The PDK used here is IHP SG13G2 with a modified .lib file: the timing, capacitance and power values were changed, while the .lef, .gds and wire RC files are unchanged. All results below are for the modified .lib, and differ from what the original PDK gives.

**config.mk**
```make
export PLATFORM = ihp-sg13g2
export DESIGN_NAME = uart_tx_cfg_flat
export DESIGN_NICKNAME = d
export VERILOG_FILES = /design/src/rtl/uart_pkg.sv /design/src/rtl/uart_tx_cfg_if.sv /design/src/rtl/uart_baud_gen.sv /design/src/rtl/uart_tx_cfg.sv /design/src/flat_wrapper.sv
export SDC_FILE = /design/constraint.sdc
export NUM_CORES = 1
export LEC_CHECK = 0
export BUFFER_PORTS_ARGS = -buffer_cell sg13g2_buf_2
export CORE_AREA = 18 18 81 84
export CTS_CLUSTER_SIZE = 7
export DETAILED_ROUTE_END_ITERATION = 8
export DIE_AREA = 0 0 99 102
export GPL_ROUTABILITY_DRIVEN = 0
export GPL_TIMING_DRIVEN = 0
export LIB_FILES = /design/modified/sg13g2_stdcell_typ_1p20V_25C.lib
export MAX_ROUTING_LAYER = Metal4
export PLACE_DENSITY = 0.77
export SYNTH_ARGS = -nofsm -noshare
export SYNTH_HDL_FRONTEND = slang
export SYNTH_SLANG_ARGS = --single-unit
```
**constraint.sdc**
```tcl
create_clock -name clk -period 4.6 [get_ports clk]
set_clock_uncertainty 0.1 [all_clocks]
set_input_delay 0.46 -clock clk [delete_from_list [all_inputs] [get_ports clk]]
set_output_delay 0.46 -clock clk [all_outputs]
set_load 0.05 [all_outputs]
```
**src/rtl/uart_pkg.sv**
```systemverilog
// Shared UART definitions: parity modes, FSM state encoding and a parameter
// legality check used by both the transmitter and the receiver.
package uart_pkg;

  localparam int unsigned PARITY_NONE = 0;
  localparam int unsigned PARITY_ODD  = 1;
  localparam int unsigned PARITY_EVEN = 2;

  typedef enum logic [2:0] {
    ST_IDLE,
    ST_START,
    ST_DATA,
    ST_PARITY,
    ST_STOP
  } uart_state_e;

  function automatic bit uart_cfg_check(input int unsigned cpb,
                                        input int unsigned db,
                                        input int unsigned par,
                                        input int unsigned sb);
    return (cpb >= 2) && (db >= 5) && (db <= 9) && (par <= PARITY_EVEN) &&
           ((sb == 1) || (sb == 2));
  endfunction

endpackage

```
**src/rtl/uart_tx_cfg_if.sv**
```systemverilog
// Word handshake between a byte source and the UART transmitter.
interface uart_tx_cfg_if #(
  parameter int unsigned DATA_BITS = 8
) ();

  logic                 tx_valid;
  logic                 tx_ready;
  logic [DATA_BITS-1:0] tx_data;

  modport master (output tx_valid, output tx_data, input tx_ready);
  modport slave  (input tx_valid, input tx_data, output tx_ready);

endinterface

```
**src/rtl/uart_baud_gen.sv**
```systemverilog
// Bit-period timer: bit_tick marks the last clock of each serial bit.
// Held at zero while restart is high so the first bit is a full period.
module uart_baud_gen #(
  parameter int unsigned CLKS_PER_BIT = 16
) (
  input  logic clk,
  input  logic reset,
  input  logic restart,
  output logic bit_tick
);

  localparam int unsigned CW = $clog2(CLKS_PER_BIT);
  localparam logic [CW-1:0] LAST = CW'(CLKS_PER_BIT - 1);

  logic [CW-1:0] r_cnt;

  always_ff @(posedge clk or posedge reset) begin
    if (reset) begin
      r_cnt <= '0;
    end else if (restart || (r_cnt == LAST)) begin
      r_cnt <= '0;
    end else begin
      r_cnt <= r_cnt + CW'(1);
    end
  end

  assign bit_tick = (r_cnt == LAST) && !restart;

endmodule

```
**src/rtl/uart_tx_cfg.sv**
```systemverilog
// Configurable UART transmitter: start bit, LSB-first payload, optional
// parity and 1/2 stop bits; one word per valid/ready handshake.
module uart_tx_cfg
  import uart_pkg::*;
#(
  parameter int unsigned CLKS_PER_BIT = 16,
  parameter int unsigned DATA_BITS    = 8,
  parameter int unsigned PARITY       = PARITY_NONE,
  parameter int unsigned STOP_BITS    = 1
) (
  input  logic         clk,
  input  logic         reset,
  uart_tx_cfg_if.slave bus,
  output logic         tx,
  output logic         tx_busy,
  output logic         tx_done
);

  if (!uart_cfg_check(CLKS_PER_BIT, DATA_BITS, PARITY, STOP_BITS)) begin : g_bad_cfg
    $error("uart_tx_cfg: illegal parameter combination");
  end

  localparam int unsigned    BCW       = $clog2(DATA_BITS + 1);
  localparam logic [BCW-1:0] LAST_BIT  = BCW'(DATA_BITS - 1);
  localparam logic           LAST_STOP = (STOP_BITS == 2);

  uart_state_e          r_state, w_state_nxt;
  logic [DATA_BITS-1:0] r_shift, w_shift_nxt;
  logic [BCW-1:0]       r_bit_cnt;
  logic                 r_stop_cnt;
  logic                 r_par;
  logic                 r_tx, r_tx_ready, r_tx_busy, r_tx_done;
  logic                 w_tick, w_accept, w_tx_nxt, w_done_nxt, w_par_calc;

  uart_baud_gen #(.CLKS_PER_BIT(CLKS_PER_BIT)) u_baud (
    .clk      (clk),
    .reset    (reset),
    .restart  (r_state == ST_IDLE),
    .bit_tick (w_tick)
  );

  assign w_accept   = bus.tx_valid && r_tx_ready;
  assign w_par_calc = (PARITY == PARITY_ODD) ? ~^bus.tx_data : ^bus.tx_data;

  always_ff @(posedge clk or posedge reset) begin
    if (reset) r_state <= ST_IDLE;
    else       r_state <= w_state_nxt;
  end

  always_comb begin
    w_state_nxt = r_state;
    case (r_state)
      ST_IDLE:   if (w_accept) w_state_nxt = ST_START;
      ST_START:  if (w_tick) w_state_nxt = ST_DATA;
      ST_DATA:   if (w_tick && (r_bit_cnt == LAST_BIT))
                   w_state_nxt = (PARITY != PARITY_NONE) ? ST_PARITY : ST_STOP;
      ST_PARITY: if (w_tick) w_state_nxt = ST_STOP;
      ST_STOP:   if (w_tick && (r_stop_cnt == LAST_STOP)) w_state_nxt = ST_IDLE;
      default:   w_state_nxt = ST_IDLE;
    endcase
  end

  // Outputs are computed from the next state so the registered pins change
  // on the same edge as the state, with no path from tx_valid to the pins.
  always_comb begin
    w_shift_nxt = r_shift;
    if (w_accept)                          w_shift_nxt = bus.tx_data;
    else if ((r_state == ST_DATA) && w_tick) w_shift_nxt = r_shift >> 1;

    case (w_state_nxt)
      ST_START:  w_tx_nxt = 1'b0;
      ST_DATA:   w_tx_nxt = w_shift_nxt[0];
      ST_PARITY: w_tx_nxt = r_par;
      default:   w_tx_nxt = 1'b1;
    endcase

    w_done_nxt = (r_state == ST_STOP) && (w_state_nxt == ST_IDLE);
  end

  always_ff @(posedge clk or posedge reset) begin
    if (reset) begin
      r_shift    <= '0;
      r_par      <= 1'b0;
      r_bit_cnt  <= '0;
      r_stop_cnt <= 1'b0;
      r_tx       <= 1'b1;
      r_tx_ready <= 1'b1;
      r_tx_busy  <= 1'b0;
      r_tx_done  <= 1'b0;
    end else begin
      r_shift <= w_shift_nxt;
      if (w_accept) begin
        r_par      <= w_par_calc;
        r_bit_cnt  <= '0;
        r_stop_cnt <= 1'b0;
      end else if (w_tick) begin
        if (r_state == ST_DATA)
          r_bit_cnt <= (r_bit_cnt == LAST_BIT) ? '0 : r_bit_cnt + BCW'(1);
        if (r_state == ST_STOP)
          r_stop_cnt <= (r_stop_cnt == LAST_STOP) ? 1'b0 : 1'b1;
      end
      r_tx       <= w_tx_nxt;
      r_tx_ready <= (w_state_nxt == ST_IDLE);
      r_tx_busy  <= (w_state_nxt != ST_IDLE);
      r_tx_done  <= w_done_nxt;
    end
  end

  assign bus.tx_ready = r_tx_ready;
  assign tx           = r_tx;
  assign tx_busy      = r_tx_busy;
  assign tx_done      = r_tx_done;

endmodule

```
**src/flat_wrapper.sv**
```systemverilog
// flat-port wrapper written by rule: the top's interface ports become plain ports
module uart_tx_cfg_flat import uart_pkg::*;
#(
  parameter int unsigned CLKS_PER_BIT = 16,
  parameter int unsigned DATA_BITS    = 8,
  parameter int unsigned PARITY       = PARITY_NONE,
  parameter int unsigned STOP_BITS    = 1
)
  (clk, reset, tx, tx_busy, tx_done, bus_tx_valid, bus_tx_data, bus_tx_ready);
  uart_tx_cfg_if #(.DATA_BITS(DATA_BITS)) bus_i ();
  input  logic clk;
  input  logic reset;
  output logic tx;
  output logic tx_busy;
  output logic tx_done;
  input wire logic [$bits(bus_i.tx_valid)-1:0] bus_tx_valid;
  input wire logic [$bits(bus_i.tx_data)-1:0] bus_tx_data;
  output wire logic [$bits(bus_i.tx_ready)-1:0] bus_tx_ready;
  assign bus_i.tx_valid = bus_tx_valid;
  assign bus_i.tx_data = bus_tx_data;
  assign bus_tx_ready = bus_i.tx_ready;
  uart_tx_cfg #(.CLKS_PER_BIT(CLKS_PER_BIT), .DATA_BITS(DATA_BITS), .PARITY(PARITY), .STOP_BITS(STOP_BITS)) u_core (.clk(clk), .reset(reset), .bus(bus_i), .tx(tx), .tx_busy(tx_busy), .tx_done(tx_done));
endmodule
```
**ihp-sg13g2_excerpts/config.mk**
```make
# From ihp-sg13g2/config.mk (excerpt)
# A value set with ?= is a default, which the design's own settings replace.
export DONT_USE_CELLS += \
sg13g2_lgcp_1 \
sg13g2_sighold \
sg13g2_slgcp_1 \
sg13g2_dfrbp_2
export IO_PLACER_V ?= Metal2
export IO_PLACER_H ?= Metal3
export CORE_MARGIN ?= 17.5
export PLACE_DENSITY ?= 0.65
export MIN_ROUTING_LAYER    ?= Metal2
export MAX_ROUTING_LAYER    ?= Metal5
```
**ihp-sg13g2_excerpts/tech.lef**
```lef
# From ihp-sg13g2/lef/sg13g2_tech.lef (excerpt)
LAYER Metal1
  TYPE ROUTING ;
  DIRECTION HORIZONTAL ;
  PITCH 0.42 ;
  WIDTH 0.16 ;
END Metal1
LAYER Metal2
  TYPE ROUTING ;
  DIRECTION VERTICAL ;
  PITCH 0.48 ;
  WIDTH 0.20 ;
END Metal2
LAYER Metal3
  TYPE ROUTING ;
  DIRECTION HORIZONTAL ;
  PITCH 0.42 ;
  WIDTH 0.20 ;
END Metal3
LAYER Metal4
  TYPE ROUTING ;
  DIRECTION VERTICAL ;
  PITCH 0.48 ;
  WIDTH 0.20 ;
END Metal4
LAYER Metal5
  TYPE ROUTING ;
  DIRECTION HORIZONTAL ;
  PITCH 0.42 ;
  WIDTH 0.20 ;
END Metal5
# From ihp-sg13g2/lef/sg13g2_stdcell.lef (excerpt)
SITE CoreSite
  CLASS CORE ;
  SIZE 0.48 BY 3.78 ;
END CoreSite
```
**ihp-sg13g2_excerpts/setRC.tcl**
```tcl
# From ihp-sg13g2/setRC.tcl (excerpt)
# kohm/um and pF/um, for estimates until the routed wires are extracted.
set_layer_rc -layer Metal2 -resistance 2.53519E-03 -capacitance 1.69121E-04
set_layer_rc -layer Metal3 -resistance 1.54329E-03 -capacitance 1.82832E-04
set_layer_rc -layer Metal4 -resistance 6.31424E-04 -capacitance 1.66454E-04
set_layer_rc -layer Metal5 -resistance 6.84051E-04 -capacitance 8.57431E-05
set_wire_rc -signal -resistance 2.07259E-03 -capacitance 1.73072E-04
set_wire_rc -clock -resistance 2.48603E-03 -capacitance 1.44812E-04
```
**ihp-sg13g2_excerpts/modified/cells.lib**
```liberty
/* modified .lib: these are not the original PDK's values */
/* Excerpt of the modified library that the flow read. It holds, for a selection of cell families,
   the type with the most total area after synthesis of run 1. It also covers part of the worst
   setup path after synthesis of run 1. Some of that path's arcs have their delay table, with only
   the index points near the path's slews and loads. Of an arc's conditions, only those that set its
   delay on the path are kept. Further tables are examples, with their first few index points only.
   Other cells, attributes and tables are omitted. */
/* /design/modified/sg13g2_stdcell_typ_1p20V_25C.lib (modified) */
library (sg13g2_stdcell_typ_1p20V_25C) {
  delay_model : table_lookup;
  capacitive_load_unit (1,pf);
  leakage_power_unit : "1pW";
  time_unit : "1ns";
  voltage_unit : "1V";
  input_threshold_pct_fall : 50;
  input_threshold_pct_rise : 50;
  nom_voltage : 1.2;
  output_threshold_pct_fall : 50;
  output_threshold_pct_rise : 50;
  slew_lower_threshold_pct_fall : 20;
  slew_lower_threshold_pct_rise : 20;
  slew_upper_threshold_pct_fall : 80;
  slew_upper_threshold_pct_rise : 80;
  power_lut_template (POWER_7x7ds1) {
    variable_1 : input_transition_time;
    variable_2 : total_output_net_capacitance;
  }
  lu_table_template (TIMING_DELAY_7x7ds1) {
    variable_1 : input_net_transition;
    variable_2 : total_output_net_capacitance;
  }
  power_lut_template (passive_POWER_7x1ds1) {
    variable_1 : input_transition_time;
  }
  cell (sg13g2_a221oi_1) {
    area : 14.5152;
    cell_leakage_power : 186.27;
    pin (Y) {
      direction : "output";
      function : "!((A1*A2)+(B1*B2)+C1)";
      timing () {
        related_pin : "A1";
        timing_sense : negative_unate;
        timing_type : combinational;
        when : "(A2 * B1 * !B2 * !C1)";
        cell_rise (TIMING_DELAY_7x7ds1) {
          index_1 ("0.0186, 0.0966");
          index_2 ("0.001, 0.0234");
          values ( \
            "0.134555, 0.387261", \
            "0.170273, 0.425628" \
          );
        }
      }
    }
    pin (A1) {
      direction : "input";
      capacitance : 0.00204692;
    }
    pin (A2) {
      direction : "input";
      capacitance : 0.0020717;
    }
    pin (B1) {
      direction : "input";
      capacitance : 0.00201793;
    }
    pin (B2) {
      direction : "input";
      capacitance : 0.00208421;
    }
    pin (C1) {
      direction : "input";
      capacitance : 0.00197057;
    }
  }
  cell (sg13g2_and3_1) {
    area : 12.7008;
    cell_leakage_power : 114.396;
    pin (X) {
      direction : "output";
      function : "(A*B*C)";
      timing () {
        related_pin : "A";
        timing_sense : positive_unate;
        timing_type : combinational;
        cell_rise (TIMING_DELAY_7x7ds1) {
          index_1 ("0.0186, 0.0966");
          index_2 ("0.001, 0.0234");
          values ( \
            "0.0988904, 0.182059", \
            "0.13387, 0.2176" \
          );
        }
      }
    }
    pin (A) {
      direction : "input";
      capacitance : 0.00202858;
    }
    pin (B) {
      direction : "input";
      capacitance : 0.00201153;
    }
    pin (C) {
      direction : "input";
      capacitance : 0.00201798;
    }
  }
  cell (sg13g2_buf_2) {
    area : 9.072;
    cell_leakage_power : 186.991;
    pin (X) {
      direction : "output";
      function : "A";
      timing () {
        related_pin : "A";
        timing_sense : positive_unate;
        timing_type : combinational;
        cell_rise (TIMING_DELAY_7x7ds1) {
          index_1 ("0.0186, 0.0966, 0.174");
          index_2 ("0.001, 0.0468");
          values ( \
            "0.0555076, 0.12494", \
            "0.0925733, 0.163076", \
            "0.116556, 0.188525" \
          );
        }
      }
    }
    pin (A) {
      direction : "input";
      capacitance : 0.00209541;
    }
  }
  cell (sg13g2_dfrbpq_1) {
    area : 48.9888;
    cell_leakage_power : 510.516;
    pin (Q) {
      direction : "output";
      function : "IQ";
      timing () {
        related_pin : "CLK";
        timing_sense : non_unate;
        timing_type : rising_edge;
        cell_rise (TIMING_DELAY_7x7ds1) {
          index_1 ("0.0186, 0.0966, 0.174");
          index_2 ("0.001, 0.0234");
          values ( \
            "0.301682, 0.427603", \
            "0.374194, 0.501225", \
            "0.423735, 0.550532" \
          );
        }
      }
    }
    pin (CLK) {
      direction : "input";
      capacitance : 0.00249271;
      internal_power () {
        rise_power (passive_POWER_7x1ds1) {
          index_1 ("0.0186, 0.0966");
          values ( \
            "0.0142504, 0.013752" \
          );
        }
      }
    }
    pin (D) {
      direction : "input";
      capacitance : 0.00127766;
    }
    pin (RESET_B) {
      direction : "input";
      capacitance : 0.00457799;
    }
    ff (IQ,IQN) {
      clear : "RESET_B'";
      clocked_on : "CLK";
      next_state : "D";
    }
  }
  cell (sg13g2_inv_1) {
    area : 5.4432;
    cell_leakage_power : 61.7431;
    pin (Y) {
      direction : "output";
      function : "!(A)";
      timing () {
        related_pin : "A";
        timing_sense : negative_unate;
        timing_type : combinational;
        cell_rise (TIMING_DELAY_7x7ds1) {
          index_1 ("0.0186, 0.0966");
          index_2 ("0.001, 0.0234, 0.039");
          values ( \
            "0.0316696, 0.130741, 0.197331", \
            "0.0613434, 0.196164, 0.265407" \
          );
        }
      }
    }
    pin (A) {
      direction : "input";
      capacitance : 0.00255203;
    }
  }
  cell (sg13g2_mux2_1) {
    area : 18.144;
    cell_leakage_power : 167.511;
    pin (X) {
      direction : "output";
      function : "(!S*A0)+(S*A1)";
      timing () {
        related_pin : "S";
        timing_sense : negative_unate;
        timing_type : combinational;
        when : "(A0 * !A1)";
        cell_fall (TIMING_DELAY_7x7ds1) {
          index_1 ("0.0186, 0.0966, 0.174");
          index_2 ("0.001, 0.0234");
          values ( \
            "0.249493, 0.368431", \
            "0.309586, 0.428395", \
            "0.347879, 0.466475" \
          );
        }
      }
      internal_power () {
        related_pin : "S";
        rise_power (POWER_7x7ds1) {
          index_1 ("0.0186, 0.0966, 0.174");
          index_2 ("0.001, 0.0234");
          values ( \
            "0.0162474, 0.0169287", \
            "0.0160839, 0.0167306", \
            "0.0160281, 0.0165481" \
          );
        }
      }
    }
    pin (A0) {
      direction : "input";
      capacitance : 0.00186297;
    }
    pin (A1) {
      direction : "input";
      capacitance : 0.00193269;
    }
    pin (S) {
      direction : "input";
      capacitance : 0.00338371;
    }
  }
  cell (sg13g2_nand2_1) {
    area : 7.2576;
    cell_leakage_power : 92.62;
    pin (Y) {
      direction : "output";
      function : "!(A*B)";
    }
    pin (A) {
      direction : "input";
      capacitance : 0.0024819;
    }
    pin (B) {
      direction : "input";
      capacitance : 0.00256118;
    }
  }
  cell (sg13g2_nand4_1) {
    area : 10.8864;
    pin (Y) {
      direction : "output";
      function : "!(A*B*C*D)";
      timing () {
        related_pin : "B";
        timing_sense : negative_unate;
        timing_type : combinational;
        cell_fall (TIMING_DELAY_7x7ds1) {
          index_1 ("0.0966, 0.174");
          index_2 ("0.001, 0.0234");
          values ( \
            "0.10196, 0.295286", \
            "0.121313, 0.327175" \
          );
        }
      }
    }
    pin (A) {
      direction : "input";
      capacitance : 0.00246909;
    }
    pin (B) {
      direction : "input";
      capacitance : 0.00258889;
    }
    pin (C) {
      direction : "input";
      capacitance : 0.002605;
    }
    pin (D) {
      direction : "input";
      capacitance : 0.00257943;
    }
  }
  cell (sg13g2_nor2_1) {
    area : 7.2576;
    cell_leakage_power : 86.2404;
    pin (Y) {
      direction : "output";
      function : "!(A+B)";
    }
    pin (A) {
      direction : "input";
      capacitance : 0.00203726;
    }
    pin (B) {
      direction : "input";
      capacitance : 0.00195577;
    }
  }
  cell (sg13g2_nor3_2) {
    area : 16.3296;
    pin (Y) {
      direction : "output";
      function : "!(A+B+C)";
      timing () {
        related_pin : "B";
        timing_sense : negative_unate;
        timing_type : combinational;
        cell_rise (TIMING_DELAY_7x7ds1) {
          index_1 ("0.0186, 0.0966, 0.174");
          index_2 ("0.001, 0.0468");
          values ( \
            "0.0705203, 0.293641", \
            "0.0972755, 0.325352", \
            "0.113147, 0.353896" \
          );
        }
      }
    }
    pin (A) {
      direction : "input";
      capacitance : 0.00385899;
    }
    pin (B) {
      direction : "input";
      capacitance : 0.00385371;
    }
    pin (C) {
      direction : "input";
      capacitance : 0.00373314;
    }
  }
  cell (sg13g2_o21ai_1) {
    area : 9.072;
    cell_leakage_power : 98.7792;
    pin (Y) {
      direction : "output";
      function : "!((A1+A2)*B1)";
      timing () {
        related_pin : "A1";
        timing_sense : negative_unate;
        timing_type : combinational;
        cell_rise (TIMING_DELAY_7x7ds1) {
          index_1 ("0.0186, 0.0966, 0.174");
          index_2 ("0.001, 0.0234");
          values ( \
            "0.116304, 0.389111", \
            "0.165906, 0.445496", \
            "0.198158, 0.493751" \
          );
        }
      }
    }
    pin (A1) {
      direction : "input";
      capacitance : 0.00273096;
    }
    pin (A2) {
      direction : "input";
      capacitance : 0.00270589;
    }
    pin (B1) {
      direction : "input";
      capacitance : 0.0025998;
    }
  }
  cell (sg13g2_or3_1) {
    area : 12.7008;
    cell_leakage_power : 128.019;
    pin (X) {
      direction : "output";
      function : "(A+B+C)";
      timing () {
        related_pin : "A";
        timing_sense : positive_unate;
        timing_type : combinational;
        cell_rise (TIMING_DELAY_7x7ds1) {
          index_1 ("0.0186, 0.0966, 0.174");
          index_2 ("0.001, 0.0234");
          values ( \
            "0.1091, 0.223413", \
            "0.178197, 0.293176", \
            "0.225174, 0.341999" \
          );
        }
      }
    }
    pin (A) {
      direction : "input";
      capacitance : 0.0020235;
    }
    pin (B) {
      direction : "input";
      capacitance : 0.00197155;
    }
    pin (C) {
      direction : "input";
      capacitance : 0.0018744;
    }
  }
  cell (sg13g2_xnor2_1) {
    area : 14.5152;
    cell_leakage_power : 140.232;
    pin (Y) {
      direction : "output";
      function : "!(A^B)";
      timing () {
        related_pin : "A";
        timing_sense : non_unate;
        timing_type : combinational;
        cell_rise (TIMING_DELAY_7x7ds1) {
          index_1 ("0.0186, 0.0966, 0.174");
          index_2 ("0.001, 0.0234");
          values ( \
            "0.0718029, 0.246068", \
            "0.108158, 0.28853", \
            "0.130742, 0.325204" \
          );
        }
      }
      internal_power () {
        related_pin : "B";
        rise_power (POWER_7x7ds1) {
          index_1 ("0.0186, 0.0966");
          index_2 ("0.001, 0.0234, 0.039");
          values ( \
            "0.00851149, 0.00847611, 0.00828301", \
            "0.00815069, 0.00831938, 0.00827839" \
          );
        }
      }
    }
    pin (A) {
      direction : "input";
      capacitance : 0.00466609;
    }
    pin (B) {
      direction : "input";
      capacitance : 0.0042233;
    }
  }
}
```
The following results are with the modified .lib, not the original.
### Yosys cells after proc, flatten, opt, wreduce, memory -nomap -nowiden

Cells that the tools add are included.

* register bits after elaboration: 25
* bits of input ports: 11
* output and inout bits: 4
* logic and storage cells: 59

* $add $sub $neg: 2
* equality and inequality tests: 9
* mux-type cells: 18
* bitwise gates (word level): 1
* reductions and logical operators: 18

Operators by type and width (number)
* 4-bit two-way mux: 5
* 8-bit two-way mux: 2
* 3-bit two-way mux: 5
* 3-bit case mux with 5 select lines: 1
* 3-bit by 2-bit equality test with 1-bit output, second input constant: 4
* 4-bit by 1-bit adder with 4-bit output, second input constant: 2
* 2-bit nonzero test: 4
* 8-bit parity: 1
* 3-bit by 1-bit equality test with 1-bit output, second input constant: 2
* 1-bit logical AND: 6
* 3-bit logical NOT: 2
* 4-bit by 3-bit equality test with 1-bit output, second input constant: 1
* 4-bit equality test, second input constant: 1
* 1-bit two-way mux: 4
* 2-bit AND reduction: 2
* 3-bit equality test, second input constant: 1
* 1-bit case mux with 3 select lines: 1
* 3-bit nonzero test: 1
* 1-bit logical NOT: 1
* 1-bit logical OR: 1
* 1-bit inverter: 1

### Depth between registers and ports, before layout

Gate-level depths: netlist of run 1.

* word-level depth: 8
* gate-level depth with buffers: 6
* gate-level depth less buffers: 5

### By module

Synthesis of run 1 repeated with hierarchy kept, for this count alone.

* cells, all modules: 114
* area, all modules: 2171.8 µm²

Modules (own cells, without submodules)
* uart_tx_cfg: times used 1, cells an instance 98, area an instance 1863.4 µm²
* uart_baud_gen: times used 1, cells an instance 16, area an instance 308.4 µm²

### Least setup slack after synthesis of run 1

Ideal clock, no wire load.

* path type: register to register
* from: reg u_core.u_baud.r_cnt[0]
* to: reg u_core.r_tx (netlist: u_core.tx)
* setup time: 283 ps
* arrival time: 1373 ps
* data required time: 4217 ps
* path slack: 2845 ps
* cell stages (with the launch flop): 6
* period minus slack after synthesis: 1755 ps
* path through: dfrbpq_1 nand4_1 nor3_2 mux2_1 mux2_1 a221oi_1

* elaborated cells between the ends (all ways): 16
* classes of those cells: eq/ne: 4; mux: 8; reduce/logical: 4

RTL lines
* from (decl): RTL line uart_baud_gen.sv:15 `logic [CW-1:0] r_cnt;`
* from (signal assigned): RTL line uart_baud_gen.sv:23 `r_cnt <= r_cnt + CW'(1);`
* 4-bit equality test: RTL line uart_baud_gen.sv:27 `assign bit_tick = (r_cnt == LAST) && !restart;`
* 1-bit logical AND: RTL line uart_baud_gen.sv:27
* 1-bit logical AND: RTL line uart_tx_cfg.sv:68 `else if ((r_state == ST_DATA) && w_tick) w_shift_nxt = r_shift >> 1;`
* 8-bit two-way mux: RTL line uart_tx_cfg.sv:68
* 8-bit two-way mux: RTL line uart_tx_cfg.sv:67 `if (w_accept) w_shift_nxt = bus.tx_data;`
* net u_core.w_shift_nxt[0]: RTL line uart_tx_cfg.sv:28 `logic [DATA_BITS-1:0] r_shift, w_shift_nxt;`
* 1-bit case mux with 3 select lines: RTL line uart_tx_cfg.sv:70 `case (w_state_nxt)`
* to (signal assigned): RTL line uart_tx_cfg.sv:102 `r_tx <= w_tx_nxt;`
* to (decl): RTL line uart_tx_cfg.sv:32 `logic r_tx, r_tx_ready, r_tx_busy, r_tx_done;`

The timed path passes the listed nets, and every way through them passes these cells. The select of a mux whose other input is x is not followed.
A chain may end at the register's enable or synchronous reset.

### Worst setup path after layout of run 1

* from: reg u_core.u_baud.r_cnt[0]
* to: reg u_core.r_shift[6]

* cells in the longest elaborated chain, start to end: 4

RTL lines
* 4-bit equality test: RTL line uart_baud_gen.sv:27
* 1-bit logical AND: RTL line uart_baud_gen.sv:27
* 1-bit logical AND: RTL line uart_tx_cfg.sv:68
* 2-bit nonzero test (no line)
* to (signal assigned): RTL line uart_tx_cfg.sv:91 `r_shift <= w_shift_nxt;`
* to (decl): RTL line uart_tx_cfg.sv:28

Every way passes these cells.

### Cells and area after synthesis of run 1, for the excerpt's cell types

Instances and area
* dfrbpq_1: number 24, area 1175.7 µm²
* mux2_1: number 14, area 254.0 µm²
* xnor2_1: number 10, area 145.2 µm²
* nand2_1: number 9, area 65.3 µm²
* nor2_1: number 9, area 65.3 µm²
* o21ai_1: number 5, area 45.4 µm²
* a221oi_1: number 2, area 29.0 µm²
* and3_1: number 2, area 25.4 µm²
* inv_1: number 4, area 21.8 µm²
* nand4_1: number 2, area 21.8 µm²
* nor3_2: number 1, area 16.3 µm²
* or3_1: number 1, area 12.7 µm²
* buf_2: number 1, area 9.1 µm²
* types not in the excerpt (12): number 19, area 205.0 µm²
* all cells: number 103, area 2092.0 µm²

### Slew, load and delay along the worst setup path after synthesis of run 1

Ideal clock, no wire load.

* path type: register to register
* launch clock arrival: 0.0000 ns

Arc by arc
* dfrbpq_1: timing arc CLK -> Q, edges rise -> rise, input transition 0.0000 ns, load capacitance 0.0164 pF, arc delay 0.3710 ns
* nand4_1: timing arc B -> Y, edges rise -> fall, input transition 0.1474 ns, load capacitance 0.0084 pF, arc delay 0.1817 ns
* nor3_2: timing arc B -> Y, edges fall -> rise, input transition 0.1472 ns, load capacitance 0.0056 pF, arc delay 0.1311 ns
* mux2_1: timing arc S -> X, edges rise -> fall, input transition 0.0923 ns, load capacitance 0.0019 pF, arc delay 0.3111 ns
* mux2_1: timing arc A1 -> X, edges fall -> fall, input transition 0.0588 ns, load capacitance 0.0034 pF, arc delay 0.2182 ns
* a221oi_1: timing arc A1 -> Y, edges fall -> rise, input transition 0.0667 ns, load capacitance 0.0013 pF, arc delay 0.1596 ns

* arrival time: 1.3728 ns
* data required time: 4.2173 ns
* path slack: 2.8445 ns

The following results are with the modified .lib, not the original.
==> results.toml, run 1 <==
[clocking]
clk_pin_slew_ns = 0.06
cts-root-buf = "buf_2"
ctsHoldBuffers = 0
cts_inserted_buffers = 5
postCtsSetupBuffers = 0
cts.sinks = 24
clockBufferDepth = 2
cts.htree.levels = 2
worstSkewPairLatency_ns = 0.19
cts_tree = "built"
post_cts_resized = 0

[floorplanning]
fp.dieH_um = 102
io_pins = 15
die_w_um = 99
die_area_um2 = 10100
rows = 17
taps = 0
fp.coreArea_um2 = 4010
initial_core_util_pct = 52.2

[sta]
period_needed_ns = 2.05
layout_setup_ws_ns = 2.55
fmax_ghz = 0.488
rsz0062_at_grt = "no"
report.final.slew_viol_count = 0
tns_ns = 0
drv_fanout = 0
tightestPinTransition_ns = 0.232
setup_viol = 0
finalCritPeriodShare_pct = 44.5
relSlewSlack_pct = 90.8
finalHoldViolCount = 0

[place]
placed_area_um2 = 2270
numPortBuffers = 14
hpwlAfterDp_um = 2350
post-place-ws_ns = 2.56

[synth]
yosysTopAreaCell = "dfrbpq_1"
synth.cell_area_um2 = 2090
synth_area_leaders = "dfrbpq_1, mux2_1, xnor2_1, nand2_1, nor2_1"
syn-instance-count = 103
yosys.cell_types.count = 25
ys_seq_area_share_pct = 56.2
synth.avg_cell_area_um2 = 20.3
yosys_warnings = 1
syn_nets = 114
synth-seq-cells = 24
yosysTopAreaCellShare_pct = 56.2

[final_layout]
finalNetCount = 142
fillers = 208
drive_gt1_share_pct = 16.3
antenna_cells = 0
final_common_cell = "dfrbpq_1"
multi_input_area_um2 = 878
seq_area_um2 = 1180
mostFrequentLayoutCells = "dfrbpq_1, buf_2, mux2_1"
finalInstanceArea_um2 = 2320
syn2layout_area_growth_pct = 10.7

[grt]
use_metal2_pct = 10.7
track_usage_pct = 6.36
overflow = 0
gr-usage-metal3_pct = 7.95
grt_max_degree = 9
grt_pass1_vias = 872
antenna_found_initial = 0
grt_busiest_layer = "Metal2"
grt_pass1_wl_um = 5080
grt_util_metal4_pct = 0

[worst_setup_path]
cp.arrival_ns = 1.90
critPathRequiredTime_ns = 4.45
path_max_fanout = 8
cp-end-kind = "flip-flop"
start_kind = "flip-flop"
critPathKind = "flip-flop to flip-flop"

[power]
p_per_area_nw_per_um2 = 321
peakVddDrop_v = 0.00170
p_leak_nw = 85.9

[min_path]
min_path_type = "primary input to flip-flop"

[route]
drt_pass1_iterations = 4
routed_via_density = 6.16
wire_per_inst_um = 23.3
ant_nets = 0
vias = 794
drt-total-wl_um = 3010
route.detailed.drc = 0
drtIter0Drc = 90

[run_status]
status = "complete, no violations"

[job]
cap_violations = 0
## critical path, stage by stage (launching register included)
cell and delay, ns:
dfrbpq_1 0.47, nand4_1 0.23, nor3_2 0.15, buf_2 0.12
buf_1 0.16, mux2_1 0.36, mux2_1 0.23
## sequential cells by signal, summed over array words and instances, names as in the netlist
signal and count:
u_core.bus.tx_ready 1, u_core.r_bit_cnt 4, u_core.r_par 1, u_core.r_shift 8
u_core.r_state 3, u_core.tx 1, u_core.tx_busy 1, u_core.tx_done 1
u_core.u_baud.r_cnt 4
## layout make-up
cell class,count,area share (%)
flip-flops and latches,24,50.8
multi-input cells,73,37.9
repair buffers,21,7.68
clock buffers,5,1.96
inverters,4,0.940
plain buffers,2,0.705
## stage by stage
stage	instances	utilization (%)	hold WS, ns	total power [mW]
3_5_place_dp	124	56.6	0.420	0.679
5_1_grt	129	57.7	0.366	0.771
3_3_place_gp	117	55.3	0.403	0.669
6_report	129	57.7	0.375	0.742
4_1_cts	129	57.7	0.371	0.746
2_1_floorplan	103	-	0.377	0.639
## routing by layer
| metal | vias to the layer above | routed length [µm] | share of wire [%] |
|---|---|---|---|
| Metal5 | - | 0 | 0 |
| Metal4 | 0 | 37 | 1.2 |
| Metal3 | 12 | 1380 | 46 |
| Metal2 | 356 | 1590 | 53 |
| Metal1 | 426 | - | - |
## worst paths after layout
path                                   startpoint                   to  slack, ns  cells after the start
hold / removal                       bus_tx_valid  u_core.r_bit_cnt[3]       0.38                      2
setup / recovery           u_core.u_baud.r_cnt[0]    u_core.r_shift[6]       2.55                      6
max in group asynchronous                   reset    u_core.r_shift[2]       3.41                      4
min in group asynchronous                   reset    u_core.r_state[2]       0.67                      3
hold reg to reg               u_core.r_bit_cnt[3]  u_core.r_bit_cnt[3]       0.45                      2
setup reg to reg           u_core.u_baud.r_cnt[0]    u_core.r_shift[6]       2.55                      6
## report_power, final
| part | switching [mW] | total (mW) | internal, mW |
|---|---|---|---|
| clock network | 0.0365 | 0.0708 | 0.0343 |
| registers | 0.0266 | 0.510 | 0.483 |
| logic | 0.0554 | 0.162 | 0.106 |
## kinds of logic (layout without fill, tap and decap cells)
logic type | count (synthesis) | in the layout | synth area share (%)
AND/OR/NAND/NOR | 35 | 35 | 15.3
flip-flops | 24 | 24 | 56.2
multiplexers | 14 | 14 | 12.1
XOR/XNOR | 13 | 13 | 9.02
AO/OA/AOI/OAI | 11 | 11 | 5.55
buffers and inverters | 6 | 32 | 1.82
## synth_stat cells (all sizes together)
master	count
and2	2
nand2b	1
nand2	9
inv	4
buf	2
xnor2	10
nor2	9
or3	1
o21ai	5
xor2	3
nand3b	2
a21oi	2
dfrbpq	24
a221oi	2
and4	1
nor3	2
nand4	2
a21o	1
and3	2
mux2	14
nor2b	2
a22oi	1
nand3	2
Note: power is estimated with default switching activity, not from simulation.
==> run 2: changes to the inputs <==
clock period = 1.93 ns   (was 4.6 ns; I/O delays follow)
The following results are with the modified .lib, not the original.
==> results.toml, run 2 (synthesized netlist as in run 1, its figures left out) <==
[place]
numPortBuffers = 14
hpwlAfterDp_um = 2350
placed_area_um2 = 2270

[worst_setup_path]
startpoint = "u_core.r_state[2]"
timing.rr.end = "u_core.tx"
slowest_delay_ns = 0.36
path_cells = "buf_2, nand2b_2, nor3_2, mux2_1, mux2_1, a221oi_1"
cp.arrival_ns = 1.68
path_max_fanout = 6
critPathSlowestCell = "dfrbpq_1"
r2r-start = "u_core.r_state[2]"
crit_path_frequent_cell = "mux2_1"
r2r_slack_ns = 0.03
critPathKind = "flip-flop to flip-flop"
r2r_cells = 6
cp-end-kind = "flip-flop"
endpoint = "u_core.tx"
critPathRequiredTime_ns = 1.71
start_kind = "flip-flop"

[final_layout]
top_register = "u_core.r_shift"
final_common_cell = "buf_2"
finalInstanceArea_um2 = 2400
seq_area_um2 = 1180
largest_register_ffs = 8
fillers = 203
mostFrequentLayoutCells = "buf_2, dfrbpq_1, buf_1"
finish.utilization_pct = 59.9
finalNetCount = 151
multi_input_area_um2 = 885
antenna_cells = 0
reg.largest.list = "u_core.r_shift (8), u_core.r_bit_cnt (4), u_core.u_baud.r_cnt (4)"
syn2layout_area_growth_pct = 14.7
drive_gt1_share_pct = 21.7

[clocking]
cts.sinks = 24
cts_tree = "built"
clockBufferDepth = 2
clk_pin_slew_ns = 0.06
worstSkewPairLatency_ns = 0.19
cts_inserted_buffers = 5
ctsHoldBuffers = 0
cts.htree.levels = 2
cts-root-buf = "buf_2"

[floorplanning]
io_pins = 15
initial_core_util_pct = 52.2
fp.coreArea_um2 = 4010
die_area_um2 = 10100
die_w_um = 99
rows = 17
fp.dieH_um = 102
taps = 0

[grt]
track_usage_pct = 6.45
grt_pass1_vias = 881
overflow = 0
antenna_found_initial = 0
grt_pass1_wl_um = 5150
grt_max_degree = 9

[route]
wire_per_inst_um = 22.8
ant_nets = 0
drt_pass1_iterations = 4
drtIter0Drc = 88
drt-total-wl_um = 3150
vias = 838
route.detailed.drc = 0
routed_via_density = 6.07

[power]
peakVddDrop_v = 0.00426
p_leak_nw = 84.0
p_total_mw = 1.81
p_per_area_nw_per_um2 = 752

[sta]
report.final.slew_viol_count = 0
rsz0062_at_grt = "yes"
drv_fanout = 0
period_needed_ns = 1.90
tightestPinTransition_ns = 0.238
relSlewSlack_pct = 90.5
finalCritPeriodShare_pct = 98.4
fmax_ghz = 0.527
finalHoldViolCount = 0
setup_viol = 0

[min_path]
min_path_type = "primary input to flip-flop"

[job]
cap_violations = 0

[run_status]
status = "complete, no violations"
[run 2: report_power, final]
| group | total [mW] | switching [mW] | internal, mW |
|---|---|---|---|
| sequential | 1.22 | 0.0562 | 1.16 |
| combinational | 0.419 | 0.149 | 0.270 |
| clock | 0.171 | 0.0888 | 0.0817 |
| total | 1.81 | 0.294 | 1.51 |
[run 2: cell type report]
| type | count | area share (%) |
|---|---|---|
| sequential | 24 | 49.4 |
| timing repair buffer | 30 | 10.3 |
| multi-input combinational | 73 | 36.9 |
| clock buffer | 5 | 1.89 |
| inverter | 4 | 0.907 |
| buffer | 2 | 0.680 |
[run 2: metrics by stage]
step	instances	TNS, ns	hold WS, ns	setup slack, ns
detailed placement	124	-0.439	0.314	-0.112
floorplan	103	0	0.226	0.175
finish	138	0	0.102	0.0308
global route	138	-0.155	0.0993	-0.129
global placement	117	-0.0178	0.304	-0.0178
CTS	131	0	0.104	0.0235
[run 2: repair_timing]
item / in CTS / in global routing
cloned: 0 / 0
endpoints found under the setup margin: 5 / 5
setup buffers: 2 / 7
gates resized for setup: 4 / 5
pin swaps: 1 / 5
[run 2: per-layer routing]
| layer | share of wire, % | vias to the layer above | track usage [%] | wire length [µm] |
|---|---|---|---|---|
| Metal5 | 0 | - | - | 0 |
| Metal4 | 2.8 | 0 | 0 | 87 |
| Metal3 | 44 | 26 | 8.03 | 1400 |
| Metal2 | 53 | 368 | 10.9 | 1670 |
| Metal1 | - | 444 | - | - |
[run 2: worst min path at each step]
stage / startpoint / to / slack (ns) / cells after the start
CTS: bus_tx_valid / u_core.r_bit_cnt[3] / 0.10 / 2
global placement: bus_tx_valid / u_core.r_bit_cnt[3] / 0.30 / 2
detailed placement: bus_tx_valid / u_core.r_bit_cnt[3] / 0.31 / 2
finish: bus_tx_valid / u_core.r_bit_cnt[3] / 0.10 / 2
global route: bus_tx_valid / u_core.r_bit_cnt[3] / 0.1 / 2
floorplan: bus_tx_valid / u_core.r_bit_cnt[3] / 0.23 / 1
[run 2: critical path: cells and delay by family, from the launching register on]
kind | cells | cell delay [ns]
muxes | 2 | 0.58
buffers and inverters | 1 | 0.10
AOI/OAI and AO/OA | 1 | 0.22
DFF | 1 | 0.36
and+or+nand+nor | 2 | 0.24
==> run 3: changes to the inputs <==
CORE_AREA = 17 17 80 83   (was 18 18 81 84)
DIE_AREA = 0 0 97 100   (was 0 0 99 102)
The following results are with the modified .lib, not the original.
==> results.toml, run 3 (synthesized netlist as in run 1, its figures left out) <==
[run_status]
status = "complete, no violations"

[sta]
fmax_ghz = 0.532
finalCritPeriodShare_pct = 97.5
tightestPinTransition_ns = 0.264
drv_fanout = 0
relSlewSlack_pct = 89.5
period_needed_ns = 1.88
report.final.slew_viol_count = 0
rsz0062_at_grt = "yes"
whs_ns = 0.106
layout_setup_ws_ns = 0.0490
finalHoldViolCount = 0
setup_viol = 0

[worst_setup_path]
start_kind = "flip-flop"
cp.arrival_ns = 1.66
cp-end-kind = "flip-flop"
critPathRequiredTime_ns = 1.71
critPathKind = "flip-flop to flip-flop"
r2r_cells = 6
path_max_fanout = 2

[floorplanning]
initial_core_util_pct = 55.4
die_w_um = 97
fp.dieH_um = 100
io_pins = 15
rows = 16
die_area_um2 = 9700
fp.coreArea_um2 = 3770
taps = 0

[final_layout]
finalNetCount = 154
fillers = 202
syn2layout_area_growth_pct = 15.4
final_common_cell = "buf_2"
largest_register_ffs = 8
reg.largest.list = "u_core.r_shift (8), u_core.r_bit_cnt (4), u_core.u_baud.r_cnt (4)"
seq_area_um2 = 1180
drive_gt1_share_pct = 19.9
finish.utilization_pct = 64.0
mostFrequentLayoutCells = "buf_2, dfrbpq_1, buf_1"
multi_input_area_um2 = 878
antenna_cells = 0
top_register = "u_core.r_shift"

[power]
p_leak_nw = 71.6
p_per_area_nw_per_um2 = 751
peakVddDrop_v = 0.00529

[job]
cap_violations = 0

[grt]
grt_pass1_vias = 866
antenna_found_initial = 0
grt_max_degree = 9
track_usage_pct = 6.89
grt_pass1_wl_um = 5040
overflow = 0

[clocking]
ctsHoldBuffers = 0
cts.htree.levels = 2
cts_inserted_buffers = 5
cts-root-buf = "buf_2"
cts.sinks = 24
worstSkewPairLatency_ns = 0.18
clockBufferDepth = 2
clk_pin_slew_ns = 0.06
cts_tree = "built"

[route]
drt-total-wl_um = 3060
drt_pass1_iterations = 4
ant_nets = 0
vias = 835
routed_via_density = 5.92
route.detailed.drc = 0
drtIter0Drc = 57
wire_per_inst_um = 21.7

[place]
numPortBuffers = 14
hpwlAfterDp_um = 2280
post-place-ws_ns = -0.0773

[min_path]
whs_path_depth = 2
min_path_type = "primary input to flip-flop"
[run 3: where the power goes]
group	internal, mW	switching (mW)	total, mW
combinational	0.280	0.148	0.429
clock	0.0816	0.0840	0.166
sequential	1.16	0.0589	1.22
[run 3: path summary, 6_finish.rpt]
path / slack, ns / endpoint / startpoint
hold reg to reg: 0.46 / u_core.r_bit_cnt[3] / u_core.r_bit_cnt[3]
setup reg to reg: 0.05 / u_core.tx / u_core.r_state[2]
min in group asynchronous: 0.49 / u_core.r_state[1] / reset
setup / recovery: 0.05 / u_core.tx / u_core.r_state[2]
hold / removal: 0.11 / u_core.r_bit_cnt[3] / bus_tx_valid
max in group asynchronous: 1.06 / u_core.tx_done / reset
[run 3: area by class of cell]
class	count	share of cell area [%]
Inverter	4	0.902
Clock buffer	5	1.88
Sequential cell	24	49.1
Buffer	2	0.676
Timing Repair Buffer	33	11.1
Multi-Input combinational cell	73	36.4
[run 3: stage by stage]
| step | total power [mW] | std cells | cell area (µm²) | setup TNS [ns] |
|---|---|---|---|---|
| global route | 1.89 | 141 | 2410 | -0.0485 |
| global placement | 1.59 | 117 | 2220 | -0.0151 |
| floorplan | 1.52 | 103 | 2090 | 0 |
| CTS | 1.78 | 131 | 2340 | 0 |
| detailed placement | 1.62 | 125 | 2280 | -0.332 |
| finish | 1.81 | 141 | 2410 | 0 |
[run 3: layer usage]
metal	GRT usage [%]	vias to the layer above	wire (µm)
Metal2	12.6	367	1620
Metal3	7.75	17	1380
Metal5	-	-	0
Metal1	-	451	-
Metal4	0	0	58
[run 3: critical path, stage by stage, from the launching register on]
cell and delay [ns]:
dfrbpq_1 0.36, buf_2 0.09, nand2b_1 0.10, nor3_2 0.12, mux2_1 0.34, mux2_1 0.25, a221oi_1 0.22
[run 3: what timing repair did]
action / in CTS / in global routing
setup buffers: 1 / 10
resized for setup: 3 / 4
setup endpoints to repair: 5 / 5
pin swaps: 1 / 5
